<file path="config.mk">
export PLATFORM = asap7
export DESIGN_NAME = bj_input_conditioner
export DESIGN_NICKNAME = d
export VERILOG_FILES = /design/src/rtl/bj_pkg.sv /design/src/rtl/debounce_channel.sv /design/src/rtl/bj_input_conditioner.sv
export SDC_FILE = /design/constraint.sdc
export NUM_CORES = 1
export LEC_CHECK = 0
export ABC_CLOCK_PERIOD_IN_PS = 1200
export BUFFER_PORTS_ARGS = -buffer_cell BUFx2_ASAP7_75t_R
export CORE_MARGIN = 1
export CORE_UTILIZATION = 58
export CORNER = WC
export CTS_BUF_LIST = BUFx4_ASAP7_75t_R BUFx8_ASAP7_75t_R
export DETAILED_ROUTE_END_ITERATION = 10
export GPL_TIMING_DRIVEN = 0
export PLACE_DENSITY = 0.8
export SLEW_MARGIN = 10
export SYNTH_ARGS = -nofsm -noshare
export SYNTH_HDL_FRONTEND = slang
export SYNTH_SLANG_ARGS = --single-unit
</file>
<file path="constraint.sdc">
# times in ps, capacitances in fF
create_clock -name clk -period 1200 [get_ports clk]
set_input_delay 60 -clock clk [delete_from_list [all_inputs] [get_ports clk]]
set_output_delay 60 -clock clk [all_outputs]
set_load 2 [all_outputs]
</file>
<file path="src/rtl/bj_pkg.sv">
// Shared blackjack constants: button indices (lower index wins arbitration),
// channel counts, bet width and the bet weighting helper.
package bj_pkg;

  localparam int BTN_NEW_GAME = 0;
  localparam int BTN_NEXT     = 1;
  localparam int BTN_STAND    = 2;
  localparam int BTN_HIT      = 3;
  localparam int BTN_DOUBLE   = 4;

  localparam int NUM_BTN = 5;
  localparam int NUM_SW  = 5;
  localparam int BET_W   = 4;

  // Switch channel layout: split first, then bet bits LSB upward.
  localparam int SW_SPLIT   = 0;
  localparam int SW_BET_LSB = 1;

  // Weighted bet total: bit i is worth 2**i chips.
  function automatic logic [BET_W-1:0] bet_total(
    input logic [BET_W-1:0] b
  );
    int t;
    t = 0;
    for (int i = 0; i < BET_W; i++) begin
      if (b[i]) t = t + (1 << i);
    end
    return BET_W'(t);
  endfunction

endpackage

</file>
<file path="src/rtl/debounce_channel.sv">
// One input channel: SYNC_STAGES-deep synchroniser then a stability counter.
// Ports: clk, reset (async high), raw (pin), level (debounced output).
module debounce_channel #(
  parameter int DEBOUNCE_CYCLES = 1000000,
  parameter int SYNC_STAGES     = 2
) (
  input  logic clk,
  input  logic reset,
  input  logic raw,
  output logic level
);

  localparam int SS = (SYNC_STAGES < 2) ? 2 : SYNC_STAGES;
  localparam int CW = (DEBOUNCE_CYCLES > 1) ?
                      $clog2(DEBOUNCE_CYCLES) : 1;
  localparam logic [CW-1:0] CNT_MAX = CW'(DEBOUNCE_CYCLES - 1);

  logic [SS-1:0] sync_q;
  logic          s;
  logic [CW-1:0] cnt;

  always_ff @(posedge clk or posedge reset) begin
    if (reset) begin
      sync_q <= '0;
    end else begin
      sync_q <= {sync_q[SS-2:0], raw};
    end
  end

  assign s = sync_q[SS-1];

  // Any sample that agrees with the current level restarts the count,
  // so only an unbroken run of DEBOUNCE_CYCLES disagreeing samples flips.
  always_ff @(posedge clk or posedge reset) begin
    if (reset) begin
      cnt   <= '0;
      level <= 1'b0;
    end else if (s == level) begin
      cnt <= '0;
    end else if (cnt == CNT_MAX) begin
      level <= s;
      cnt   <= '0;
    end else begin
      cnt <= cnt + 1'b1;
    end
  end

endmodule

</file>
<file path="src/rtl/bj_input_conditioner.sv">
// Debounces buttons/switches, turns presses into single arbitrated command
// pulses, and registers the bet total. Ports: raw pins in; command pulses,
// split/bet levels, bet_value and dropped out.
module bj_input_conditioner
  import bj_pkg::*;
#(
  parameter int DEBOUNCE_CYCLES = 1000000,
  parameter int SYNC_STAGES     = 2
) (
  input  logic             clk,
  input  logic             reset,
  input  logic             btn_new_game_raw,
  input  logic             btn_next_raw,
  input  logic             btn_hit_raw,
  input  logic             btn_stand_raw,
  input  logic             btn_double_raw,
  input  logic             sw_split_raw,
  input  logic [BET_W-1:0] sw_bet_raw,
  output logic             new_game,
  output logic             next,
  output logic             hit,
  output logic             stand,
  output logic             double,
  output logic             split,
  output logic [BET_W-1:0] bet,
  output logic [BET_W-1:0] bet_value,
  output logic             dropped
);

  logic [NUM_BTN-1:0] btn_raw;
  logic [NUM_BTN-1:0] btn_lvl;
  logic [NUM_BTN-1:0] btn_prev;
  logic [NUM_BTN-1:0] rise;
  logic [NUM_BTN-1:0] grant;
  logic [NUM_BTN-1:0] cmd_q;
  logic [NUM_SW-1:0]  sw_raw;
  logic [NUM_SW-1:0]  sw_lvl;
  logic               dropped_q;
  logic [BET_W-1:0]   bet_value_q;

  assign btn_raw[BTN_NEW_GAME] = btn_new_game_raw;
  assign btn_raw[BTN_NEXT]     = btn_next_raw;
  assign btn_raw[BTN_STAND]    = btn_stand_raw;
  assign btn_raw[BTN_HIT]      = btn_hit_raw;
  assign btn_raw[BTN_DOUBLE]   = btn_double_raw;

  assign sw_raw = {sw_bet_raw, sw_split_raw};

  for (genvar i = 0; i < NUM_BTN; i++) begin : g_btn
    debounce_channel #(
      .DEBOUNCE_CYCLES (DEBOUNCE_CYCLES),
      .SYNC_STAGES     (SYNC_STAGES)
    ) u_db (
      .clk   (clk),
      .reset (reset),
      .raw   (btn_raw[i]),
      .level (btn_lvl[i])
    );
  end

  for (genvar i = 0; i < NUM_SW; i++) begin : g_sw
    debounce_channel #(
      .DEBOUNCE_CYCLES (DEBOUNCE_CYCLES),
      .SYNC_STAGES     (SYNC_STAGES)
    ) u_db (
      .clk   (clk),
      .reset (reset),
      .raw   (sw_raw[i]),
      .level (sw_lvl[i])
    );
  end

  assign rise = btn_lvl & ~btn_prev;

  // Isolate the lowest set bit: index 0 carries the highest priority.
  assign grant = rise & (~rise + NUM_BTN'(1));

  always_ff @(posedge clk or posedge reset) begin
    if (reset) begin
      btn_prev    <= '0;
      cmd_q       <= '0;
      dropped_q   <= 1'b0;
      bet_value_q <= '0;
    end else begin
      btn_prev    <= btn_lvl;
      cmd_q       <= grant;
      dropped_q   <= |(rise & ~grant);
      bet_value_q <= bet_total(sw_lvl[SW_BET_LSB +: BET_W]);
    end
  end

  assign new_game  = cmd_q[BTN_NEW_GAME];
  assign next      = cmd_q[BTN_NEXT];
  assign stand     = cmd_q[BTN_STAND];
  assign hit       = cmd_q[BTN_HIT];
  assign double    = cmd_q[BTN_DOUBLE];
  assign dropped   = dropped_q;
  assign split     = sw_lvl[SW_SPLIT];
  assign bet       = sw_lvl[SW_BET_LSB +: BET_W];
  assign bet_value = bet_value_q;

endmodule

</file>
# Word-level counts from Yosys, hierarchy flattened
# Cells that the tools add are included.
classes:
  add_sub_neg: 14
  eq_ne: 20
  mux: 24
  bitwise_logic: 16
  reduce_logical: 11
op_table:
  columns: ["operator", "count"]
  rows:
  - ["two-way mux 20 bit", 20]
  - ["adder 20 x 1 -> 20 bit, second input constant", 10]
  - ["== test 20 bit, second input constant", 10]
  - ["AND reduction 2 bit", 10]
  - ["AND 5 bit", 3]
  - ["NOT 5 bit", 3]
  - ["two-way mux 4 bit", 3]
  - ["== test 1 bit", 10]
  - ["NOT 1 bit", 10]
  - ["adder 4 bit, second input constant", 2]
  - ["adder 5 x 1 -> 5 bit, second input constant", 1]
  - ["OR reduction 5 bit", 1]
  - ["adder 1 x 2 -> 3 bit, second input constant", 1]
  - ["two-way mux 1 bit", 1]
totals:
  ff_bits: 245
  out_inout_bits: 15
  wordCells: 119

# Logic depth before layout (Yosys ltp)
# Gate-level depths: netlist (run 1).
depth:
  depth_word: 8
  depth_mapped: 8
  depth_no_buf: 5

# Hierarchy
# A second synthesis (run 1) with hierarchy kept.
unflattened:
  cells_unflattened: 1056
  area_unflattened_um2: 171.869
by_module_without_submodules:
  columns: ["mod", "n_inst", "cells_per_inst", "area_each_um2", "seq_area_each_um2"]
  rows:
  - ["debounce_channel (g_btn[1].u_db ...)", 9, 100, 16.315, 8.719]
  - ["debounce_channel (g_btn[0].u_db)", 1, 113, 17.336, 8.719]
  - ["bj_input_conditioner", 1, 43, 7.698, 5.686]

# Least setup slack after synthesis (run 1)
# OpenSTA, ideal clock, no wires.
synth_timing:
  path_kind: "register -> register"
  from: "register g_sw[2].u_db.cnt[0]"
  to: "register g_sw[2].u_db.cnt[18]"
  setup_ps: 32.5
  arrival_ps: 455.2
  path_slack_ps: 712.3
  stages_incl_launch_ff: 8
  path_buffers: 2
  synth_period_minus_slack_ps: 487.7
  path_cell_list: "DFFASRHQNx1 > OR5x1 > BUFx3 > OR4x1 > OR4x1 > NAND2x1 > OA211x2 > BUFx6f"
synth_between:
  elab_chain_cells: 3
  elab_cells_between_ends: 4
  classes_between: "add/sub (1); eq/ne (1); mux (2)"
synth_lines:
  columns: ["element", "line_no", "rtl"]
  rows:
  - ["from (decl)", "debounce_channel.sv:20", "logic [CW-1:0] cnt;"]
  - ["from (signal assigned)", "debounce_channel.sv:44", "cnt <= cnt + 1'b1;"]
  - ["adder 20 x 1 -> 20 bit / == test 20 bit (equally long branches)", "debounce_channel.sv:44, debounce_channel.sv:40", null]
  - ["two-way mux 20 bit (*)", "debounce_channel.sv:40", "end else if (cnt == CNT_MAX) begin"]
  - ["two-way mux 20 bit (*)", "debounce_channel.sv:38", "end else if (s == level) begin"]
# Mark *: on every way between the ends. The rest lies on a longest branch, timed or not.
# A chain may end at the register's enable or synchronous reset.

# Worst setup path in the final report (run 1)
layout_timing:
  from: "register g_sw[4].u_db.cnt[0]"
  to: "register g_sw[4].u_db.cnt[18]"
layout_between:
  elab_chain_cells: 3
  elab_cells_between_ends: 4
  classes_between: "add/sub (1); eq/ne (1); mux (2)"
layout_lines:
  columns: ["element", "line_no"]
  rows:
  - ["from (decl)", "debounce_channel.sv:20"]
  - ["from (signal assigned)", "debounce_channel.sv:44"]
  - ["adder 20 x 1 -> 20 bit / == test 20 bit (equally long branches)", "debounce_channel.sv:44, debounce_channel.sv:40"]
  - ["two-way mux 20 bit (*)", "debounce_channel.sv:40"]
  - ["two-way mux 20 bit (*)", "debounce_channel.sv:38"]
# Marked as above.

==> flow_metrics.env, run 1 <==
export IMPL_htree_num_levels=1
export IMPL_tritoncts="done"
export IMPL_post_route_util_pct=69.5
export IMPL_async_flop_share_pct=100
export IMPL_fin_crit_ps=517
export IMPL_path_clk_slew_ps=24
export IMPL_syn_avg_cell_area_um2=0.162
export IMPL_synth_top_cell_area_share_pct=55.7
export IMPL_ios=27
export IMPL_ys_top_cells_by_area="DFFASRHQNx1, AND3x1, NAND2x1"
export IMPL_root_buffer="BUFx4"
export IMPL_power_internal_uw=218
export IMPL_via_count=10400
export IMPL_power_density_nw_per_um2=1530
export IMPL_dp_cells=1430
export IMPL_cap_violations=0
export IMPL_grt_pass1_vias=9736
export IMPL_fin_crit_sh_pct=43.1
export IMPL_cts_resized_gates=0
export IMPL_grt_max_degree=54
export IMPL_p_leak_uw=1.95
export IMPL_port_buffer_count=26
export IMPL_slew_violations=0
export IMPL_p_comb_share_pct=7.3
export IMPL_final_cells=1530
export IMPL_area_delta_synth_final_pct=17.8
export IMPL_diodes=0
export IMPL_gp_congestion=0.541
export IMPL_drt_wirelength_per_cell_um=1.61
export IMPL_min_to="g_btn[2].u_db.sync_q[0]"
export IMPL_yosys_warnings=1
export IMPL_finalSetupViolCount=0
export IMPL_pwr_share_clk_pct=54.3
export IMPL_fin_area_um2=197
export IMPL_routed_wl_mm=2.46
export IMPL_dpl_cell_area_um2=185
export IMPL_status="finished clean"
export IMPL_core_region_area_um2=283
export IMPL_final_hold_viol_count=0
export IMPL_r2r_setup_slack_ps=683
export IMPL_dpl_hpwl_mm=1.66
export IMPL_path_max_fanout=9
export IMPL_vias_per_cell=6.80
export IMPL_ctsHoldBuffers=43
export IMPL_swShare_pct=27.0
export IMPL_synth_cells=1031
export IMPL_start_util_pct=59.0
export IMPL_rows=62
export IMPL_r2r_cells=7
export IMPL_rsz0062_at_grt="no"
export IMPL_holdCritPathClass="in2reg"
export IMPL_ctsLongestPathBuffers=3
export IMPL_post_cts_setup_buffers=0
export IMPL_holdWs_ps=13.0
export IMPL_synthFlopType="DFFASRHQNx1"
export IMPL_die_area_um2=360
export IMPL_initialDrtViolationCount=246
export IMPL_relSlewSlack_pct=53.6
export IMPL_drive_above_1_share_pct=25.0
export IMPL_cts_buffers=31
export IMPL_crit_type="reg2reg"
export IMPL_grt_pass1_wl_mm=4.21
export IMPL_holdPathStages=5
export IMPL_die_h_um=19.0
export IMPL_max_slew_worst_pin_slew_ps=149
export IMPL_clock_sink_count=245
export IMPL_synth_top_cell_by_area="DFFASRHQNx1"
export IMPL_synth_seq_area_share_pct=55.7
export IMPL_fmax_mhz=1930
export IMPL_ys_types=29
export IMPL_pwr_share_seq_pct=38.4
export IMPL_final_cell_mix="DFFASRHQNx1, TIEHIx1, AND3x1, NAND2x1, BUFx2"
export IMPL_setup_worst_path_start_class="flip-flop"
export IMPL_die_x_um=19.0
export IMPL_r2r_end="g_sw[4].u_db.cnt[18]"
export IMPL_critPathCaptureType="flip-flop"
export IMPL_antenna_left=0
export IMPL_final_nets=1395
export IMPL_drtPass1Iterations=4
export IMPL_ir_drop_uv=815
export IMPL_grt_use_total_pct=8.33
export IMPL_required_ps=1317
export IMPL_synth_seq_cells=245
export IMPL_drc=0
export IMPL_grt_remaining_overflow=0
export IMPL_p_switching_uw=81.4
export IMPL_clock_latency_ps=151
export IMPL_cp_arrival_ps=633
export IMPL_clock_skew_ps=14.4
export IMPL_timing_rr_start="g_sw[4].u_db.cnt[0]"
export IMPL_tns_ps=0
export IMPL_synth_area_um2=167
export IMPL_min_from="btn_stand_raw"
## worst max-delay path: stages (launching register included)
cell and delay, ps:
DFFASRHQNx1 118, OR5x1 78, BUFx3 43, OR4x1 75, OR5x1 81, NAND2x1 19, OA211x2 42, BUFx3 25
## kinds of logic (layout without fill, tap and decap cells)
kind of cell	Yosys count	in the layout	share of synthesized area [%]
AND/OR/NAND/NOR	558	558	30.4
flip-flops	245	245	55.7
buffers and inverters	97	228	3.25
AO/OA/AOI/OAI	69	69	4.78
XOR/XNOR	59	59	5.69
adder cells (fa/ha/maj)	2	2	0.157
other	1	245	0.0262
## metrics by stage
step                worst slack, ps  total power [µW]
finish                          683               301
global route                    668               312
CTS                             682               303
detailed placement              694               138
global placement                369               136
floorplan                       559               134
## final cells by class
cell class | instances | area, µm²
plain buffers | 32 | 2.58
flip-flops and latches | 245 | 92.9
multi-input cells | 688 | 68.5
clock inverters | 7 | 0.452
repair buffers | 75 | 7.17
tie cells | 245 | 10.7
fillers | 1416 | 86.3
inverters | 65 | 2.92
well taps | 124 | 3.62
clock buffers | 49 | 7.77
## cell usage after synthesis (5+ instances only)
master,count
OR2x2,45
AND4x1,26
DFFASRHQNx1,245
AND3x1,136
OR4x1,42
AND2x2,59
OA211x2,5
XOR2x2,55
OAI21x1,48
OR3x1,83
INVx1,65
AND5x1,7
OR5x1,15
BUFx3,7
NOR2x1,27
OA21x2,12
BUFx2,23
NAND2x1,109
## worst max path at each step
stage / from / cells after the start / slack (ps) / endpoint
floorplan: reset / 1 / 559 / bet_value[0]
global placement: reset / 2 / 369 / g_sw[2].u_db.cnt[3]
detailed placement: g_sw[4].u_db.cnt[0] / 7 / 694 / g_sw[4].u_db.cnt[18]
CTS: g_sw[4].u_db.cnt[0] / 7 / 682 / g_sw[4].u_db.cnt[18]
global route: g_sw[4].u_db.cnt[0] / 7 / 668 / g_sw[4].u_db.cnt[18]
finish: g_sw[4].u_db.cnt[0] / 7 / 683 / g_sw[4].u_db.cnt[18]
## layer usage
layer | share of wire [%] | wire length (µm) | vias to the layer above | global-route usage [%]
M3 | 53 | 1300 | 502 | 17.9
M1 | - | - | 3978 | -
M6 | 0 | 0 | 0 | 0
M2 | 37 | 916 | 5855 | 19.5
M4 | 7.5 | 185 | 63 | 1.46
M7 | 0 | 0 | - | 0
M5 | 2.3 | 56 | 0 | 1.83
## state kept, by name, indices dropped and copies added, names as in the netlist
signal and flops:
g_sw.u_db.cnt 100, g_btn.u_db.sync_q 10, cmd_q 5, dropped 1, g_btn.u_db.cnt 100, btn_prev 5
bet_value 4, g_btn.u_db.level 5, g_sw.u_db.level 5, g_sw.u_db.sync_q 10
## power groups by stage
stage | logic [µW] | clock network, µW | registers, µW
after global placement | 17.9 | 0 | 118
after CTS | 21.8 | 165 | 116
final | 22.0 | 164 | 116
after global routing | 23.4 | 173 | 116
after floorplan | 15.9 | 0 | 118
after detailed placement | 19.9 | 0 | 118
(Power assumes the default switching activity.)
==> run 2, diff against run 1 <==
--- a/config.mk
+++ b/config.mk
@@ -5,7 +5,7 @@
 export SDC_FILE = /design/constraint.sdc
 export NUM_CORES = 1
 export LEC_CHECK = 0
-export ABC_CLOCK_PERIOD_IN_PS = 1200
+export ABC_CLOCK_PERIOD_IN_PS = 460
 export BUFFER_PORTS_ARGS = -buffer_cell BUFx2_ASAP7_75t_R
 export CORE_MARGIN = 1
 export CORE_UTILIZATION = 58
==> constraint.sdc (replaced) <==
# times in ps, capacitances in fF
create_clock -name clk -period 460 [get_ports clk]
set_input_delay 23 -clock clk [delete_from_list [all_inputs] [get_ports clk]]
set_output_delay 23 -clock clk [all_outputs]
set_load 2 [all_outputs]
==> run 2 against run 1 <==
Against the previous run:
- the run now ends with setup timing unresolved
- clock power rose by 130%
- fmax grew 11%
- core utilization increased by 3.1 points
- register-to-register slack got worse by 690 ps
- first-iteration DRC count is 35% higher
- count of clock-buffer cells in the layout decreased by 5
- non-clock buffer count rose by 131
- cell count is 7.9% higher
- via count rose by 7.0%
- sequential share of layout area down 2.0 points
- total power up 150%
- critical path type unchanged
- critical endpoint is now g_sw[2].u_db.cnt[19]
- largest power group unchanged
==> flow_metrics.env, run 2 (synthesized netlist as in run 1, its figures left out) <==
export IMPL_worstPathCellList="OR5x1 > OR4x1 > OR4x1 > BUFx3 > OAI21x1 > AND3x2"
export IMPL_drive_above_1_share_pct=31.6
export IMPL_cp_arrival_ps=581
export IMPL_initialDrtViolationCount=332
export IMPL_holdWs_ps=7.82
export IMPL_fin_ws_ps=-4.57
export IMPL_area_delta_synth_final_pct=23.1
export IMPL_pwr_share_clk_pct=51.3
export IMPL_drc=0
export IMPL_holdCritPathClass="in2async"
export IMPL_status="finished with violations"
export IMPL_grt_max_degree=80
export IMPL_drtPass1Iterations=4
export IMPL_critPathCaptureType="flip-flop"
export IMPL_pwr_share_seq_pct=39.7
export IMPL_setup_worst_path_start_class="flip-flop"
export IMPL_routed_wl_mm=2.78
export IMPL_final_cell_mix="DFFASRHQNx1, TIEHIx1, BUFx2, AND3x1, NAND2x1"
export IMPL_grt_pass1_vias=10400
export IMPL_final_nets=1525
export IMPL_required_ps=576
export IMPL_rows=62
export IMPL_dp_cells=1428
export IMPL_diodes=0
export IMPL_slowest_delay_ps=96
export IMPL_die_h_um=19.0
export IMPL_crit_family="simple AND/OR/NAND/NOR gates"
export IMPL_biggestRegsByFlops="g_btn.u_db.cnt (100), g_sw.u_db.cnt (100)"
export IMPL_final_cells=1651
export IMPL_grt_pass1_wl_mm=4.62
export IMPL_ir_drop_uv=1950
export IMPL_wl_m4_um=228
export IMPL_p_comb_share_pct=8.9
export IMPL_p_switching_uw=208
export IMPL_swShare_pct=27.8
export IMPL_root_buffer="BUFx4"
export IMPL_slew_violations=0
export IMPL_final_hold_viol_count=0
export IMPL_clock_latency_ps=151
export IMPL_gp_congestion=0.539
export IMPL_dpl_hpwl_mm=1.70
export IMPL_max_slew_worst_pin_slew_ps=160
export IMPL_crit_type="reg2reg"
export IMPL_clock_skew_ps=15.0
export IMPL_p_leak_uw=2.12
export IMPL_slowest_stage="OR5x1"
export IMPL_timing_rr_start="g_sw[2].u_db.cnt[4]"
export IMPL_core_region_area_um2=283
export IMPL_route_m3_wl_mm=1.50
export IMPL_ctsLongestPathBuffers=3
export IMPL_die_area_um2=360
export IMPL_cts_buffers=30
export IMPL_die_x_um=19.0
export IMPL_totalPowerFinal_uw=748
export IMPL_power_internal_uw=538
export IMPL_grt_remaining_overflow=0
export IMPL_fin_crit_ps=465
export IMPL_clock_sink_count=245
export IMPL_relSlewSlack_pct=50.0
export IMPL_tns_ps=-10.1
export IMPL_antenna_left=0
export IMPL_critical_path_depth=6
export IMPL_path_buf_inv=1
export IMPL_vias_per_cell=6.74
export IMPL_fmax_mhz=2150
export IMPL_violations="setup timing"
export IMPL_crit_path_start="g_sw[2].u_db.cnt[4]"
export IMPL_cap_violations=0
export IMPL_tritoncts="done"
export IMPL_power_density_nw_per_um2=3640
export IMPL_rsz0062_at_grt="yes"
export IMPL_wl_m2_um=990
export IMPL_r2r_cells=6
export IMPL_crit_top_cell="OR4x1"
export IMPL_path_max_fanout=4
export IMPL_start_util_pct=59.0
export IMPL_htree_num_levels=1
export IMPL_grt_use_total_pct=9.19
export IMPL_path_clk_slew_ps=23
export IMPL_fin_crit_sh_pct=101
export IMPL_drt_wirelength_per_cell_um=1.68
export IMPL_finalSetupViolCount=4
export IMPL_via_count=11100
export IMPL_ios=27
export IMPL_port_buffer_count=26
==> run 2: repair_timing <==
action,in CTS,in global routing
setup endpoints to repair,47,34
cloned,0,0
hold buffers,59,4
pin swaps,35,38
setup buffers,73,48
hold endpoints to repair,176,4
==> run 2: final cells by class <==
class / count / area [µm²]
Tie cell: 245 / 10.7
Clock inverter: 2 / 0.204
Multi-Input combinational cell: 688 / 69.1
Timing Repair Buffer: 213 / 17.0
Fill cell: 1316 / 77.5
Inverter: 65 / 2.99
Tap cell: 124 / 3.62
Sequential cell: 245 / 92.9
Clock buffer: 44 / 6.75
Buffer: 25 / 2.16
==> run 2: worst min-delay path: stages <==
cell	delay, ps
BUFx2	23
BUFx2	27
BUFx2	27
BUFx2	38
INVx11	14
BUFx24	38
==> run 2: power groups by stage <==
stage	clock, µW	sequential, µW	combinational (µW)
finish	384	297	66.8
global route	405	297	71.1
CTS	386	297	64.1
detailed placement	0	308	48.6
global placement	0	308	44.8
floorplan	0	307	39.7
==> run 2: final timing paths <==
| kind | slack [ps] | end |
|---|---|---|
| worst min register to register | 62 | g_btn[1].u_db.sync_q[1] |
| worst max register to register | -5 | g_sw[2].u_db.cnt[19] |
| max in group asynchronous | 306 | g_btn[1].u_db.cnt[19] |
| worst min-delay path | 8 | g_sw[0].u_db.cnt[6] |
| worst max-delay path | -5 | g_sw[2].u_db.cnt[19] |
| min in group clk | 9 | g_sw[0].u_db.sync_q[0] |
==> run 2: stage by stage <==
stage | util [%] | worst slack (ps) | instance area [µm²]
floorplan | - | -27.7 | 178
global placement | 64.7 | -93.5 | 183
detailed placement | 65.3 | -47.0 | 185
CTS | 71.3 | -15.9 | 202
global route | 72.6 | -9.25 | 205
finish | 72.6 | -4.57 | 205
==> run 2: routing by layer <==
metal	share of wire [%]	GRT usage [%]
M2	36	21.6
M3	54	20.0
M4	8.2	1.68
M5	2.1	1.56
M6	0	0
M7	0	0
==> run 3, diff against run 2 <==
--- a/config.mk
+++ b/config.mk
@@ -13,7 +13,7 @@
 export CTS_BUF_LIST = BUFx4_ASAP7_75t_R BUFx8_ASAP7_75t_R
 export DETAILED_ROUTE_END_ITERATION = 10
 export GPL_TIMING_DRIVEN = 0
-export PLACE_DENSITY = 0.8
+export PLACE_DENSITY_LB_ADDON = 0.05
 export SLEW_MARGIN = 10
 export SYNTH_ARGS = -nofsm -noshare
 export SYNTH_HDL_FRONTEND = slang
==> run 3 against run 2 <==
Against the previous run:
- register-to-register slack lost 21 ps
- cell count decreased by 0.18%
- combinational power shrank 0.7%
- flip-flop and latch count unchanged
- global-route usage is 0.34 points lower
- clock skew fell by 3.5 ps
- die area stayed put
- routed wire length is 3.5% lower
- via count decreased by 1.1%
- sequential power is essentially flat
- fmax down 4.3%
- the run still ends with setup timing unresolved
- largest cell class unchanged
- clock power is 5.2% higher
==> flow_metrics.env, run 3 (synthesized netlist as in run 1, its figures left out) <==
export IMPL_status="finished with violations"
export IMPL_violations="setup timing"
export IMPL_clock_skew_ps=11.4
export IMPL_vias_per_cell=6.67
export IMPL_ctsLongestPathBuffers=3
export IMPL_dpl_hpwl_mm=1.67
export IMPL_fin_crit_ps=485
export IMPL_grt_pass1_wl_mm=4.46
export IMPL_gp_congestion=0.530
export IMPL_path_clk_slew_ps=24
export IMPL_power_density_nw_per_um2=3730
export IMPL_slowest_delay_ps=95
export IMPL_register_area_um2=92.9
export IMPL_routed_wl_mm=2.68
export IMPL_grt_pass1_vias=10100
export IMPL_rsz0062_at_grt="yes"
export IMPL_via_count=11000
export IMPL_drtPass1Iterations=3
export IMPL_drc=0
export IMPL_final_hold_viol_count=0
export IMPL_tritoncts="done"
export IMPL_setup_worst_path_start_class="flip-flop"
export IMPL_rows=62
export IMPL_antenna_left=0
export IMPL_wl_m4_um=187
export IMPL_required_ps=570
export IMPL_crit_type="reg2reg"
export IMPL_p_switching_uw=208
export IMPL_p_comb_share_pct=8.6
export IMPL_grt_remaining_overflow=0
export IMPL_cap_violations=0
export IMPL_num_fill_cells=1443
export IMPL_pwr_share_clk_pct=52.6
export IMPL_ir_drop_uv=1790
export IMPL_port_buffer_count=26
export IMPL_die_x_um=19.0
export IMPL_holdCritPathClass="in2async"
export IMPL_worstPathCellList="OR5x1 > BUFx6f > OR4x1 > BUFx3 > OR3x1 > XOR2x2 > AND2x2"
export IMPL_slew_violations=0
export IMPL_pwr_share_seq_pct=38.7
export IMPL_fin_crit_sh_pct=106
export IMPL_die_area_um2=360
export IMPL_htree_num_levels=1
export IMPL_crit_family="simple AND/OR/NAND/NOR gates"
export IMPL_endpoint="g_sw[2].u_db.cnt[17]"
export IMPL_power_internal_uw=557
export IMPL_critical_path_depth=7
export IMPL_ios=27
export IMPL_grt_max_degree=91
export IMPL_drive_above_1_share_pct=31.2
export IMPL_swShare_pct=27.1
export IMPL_clock_sink_count=245
export IMPL_totalPowerFinal_uw=767
export IMPL_timing_rr_start="g_sw[2].u_db.cnt[4]"
export IMPL_start_util_pct=59.0
export IMPL_finalSetupViolCount=5
export IMPL_path_max_fanout=8
export IMPL_core_region_area_um2=283
export IMPL_drt_wirelength_per_cell_um=1.63
export IMPL_final_cell_mix="DFFASRHQNx1, TIEHIx1, BUFx2, AND3x1, NAND2x1"
export IMPL_p_leak_uw=2.12
export IMPL_root_buffer="BUFx4"
export IMPL_final_nets=1521
export IMPL_post_route_util_pct=72.6
export IMPL_fin_ws_ps=-25.5
export IMPL_clock_latency_ps=146
export IMPL_cp_arrival_ps=595
export IMPL_diodes=0
export IMPL_path_buf_inv=2
export IMPL_area_delta_synth_final_pct=23.1
export IMPL_r2r_cells=7
export IMPL_crit_path_start="g_sw[2].u_db.cnt[4]"
export IMPL_r2r_end="g_sw[2].u_db.cnt[17]"
export IMPL_fmax_mhz=2060
export IMPL_cts_buffers=29
export IMPL_multiInputGateArea_um2=68.8
export IMPL_initialDrtViolationCount=288
export IMPL_critPathCaptureType="flip-flop"
export IMPL_max_slew_worst_pin_slew_ps=106
export IMPL_grt_use_total_pct=8.85
export IMPL_slowest_stage="DFFASRHQNx1"
export IMPL_biggestRegsByFlops="g_btn.u_db.cnt (100), g_sw.u_db.cnt (100)"
export IMPL_r2r_setup_slack_ps=-25
export IMPL_wl_m2_mm=1.02
export IMPL_relSlewSlack_pct=66.8
export IMPL_die_h_um=19.0
export IMPL_route_m3_wl_mm=1.41
[run 3: cell types whose count changed in the layout (fill, tap and decap cells not counted), moves of 2 or more]
| cell | before | now |
|---|---|---|
| BUFx2 | 215 | 213 |
| NOR2x1 | 23 | 26 |
| NOR2x2 | 4 | 1 |
| BUFx3 | 13 | 10 |
| BUFx4 | 13 | 9 |
| BUFx8 | 31 | 37 |
| BUFx6f | 7 | 9 |
[run 3: what timing repair did]
action                                  4_1_cts  5_1_grt
hold buffers                                 54        4
endpoints found under the setup margin       47       37
setup buffers                                72       49
endpoints found under the hold margin        95        4
pin swaps                                    29       38
gates resized for setup                       9        6
cloned                                        0        0
[run 3: routing by layer]
metal  part of all wire, %  track usage [%]  vias to the layer above
M1                       -                -                     4221
M6                       0                0                        0
M3                      52             18.8                      523
M7                       0                0                        -
M4                     7.0             1.49                       60
M2                      38             21.2                     6194
M5                     2.5             1.80                        0
[run 3: worst register-to-register path: cells and delay by family (launching register included)]
kind,cells,stage delay (ps)
AND/OR/NAND/NOR,4,230
flip-flops,1,95
buffers and inverters,2,74
XOR/XNOR,1,51
[run 3: layout make-up]
| cell class | instances | share of cell area, % |
|---|---|---|
| flip-flops and latches | 245 | 45.2 |
| multi-input cells | 688 | 33.5 |
| repair buffers | 208 | 8.10 |
| tie cells | 245 | 5.22 |
| clock buffers | 46 | 3.60 |
| well taps | 124 | 1.76 |
| inverters | 65 | 1.45 |
| plain buffers | 27 | 1.16 |
[run 3: power groups by stage]
| stage | Sequential (µW) | Combinational [µW] | Clock [µW] |
|---|---|---|---|
| after floorplan | 307 | 39.7 | 0 |
| after global placement | 308 | 44.8 | 0 |
| after detailed placement | 308 | 48.4 | 0 |
| after CTS | 297 | 63.5 | 407 |
| after global routing | 297 | 70.4 | 424 |
| final | 297 | 66.3 | 404 |
[run 3: worst min-delay path by stage]
stage                     depth (start not counted)  slack [ps]                      end              from
after floorplan                                   0           4  g_btn[0].u_db.sync_q[0]  btn_new_game_raw
after global placement                            1          30  g_btn[4].u_db.sync_q[0]    btn_double_raw
after detailed placement                          1          30  g_btn[1].u_db.sync_q[0]      btn_next_raw
after CTS                                         6           2  g_btn[1].u_db.sync_q[0]      btn_next_raw
after global routing                              6        0.06  g_btn[0].u_db.sync_q[0]  btn_new_game_raw
final                                             6           8     g_btn[4].u_db.cnt[6]             reset
[run 3: stage by stage]
step	std cells	worst slack (ps)	setup TNS [ps]	area, µm²	hold slack (ps)
2_1_floorplan	1275	-27.7	-156	178	4.14
3_3_place_gp	1425	-93.1	-19847	183	29.7
3_5_place_dp	1428	-47.4	-718	185	29.9
4_1_cts	1598	-26.1	-82.0	202	2.12
5_1_grt	1648	-28.5	-110	205	0.0594
6_report	1648	-25.5	-75.6	205	7.60
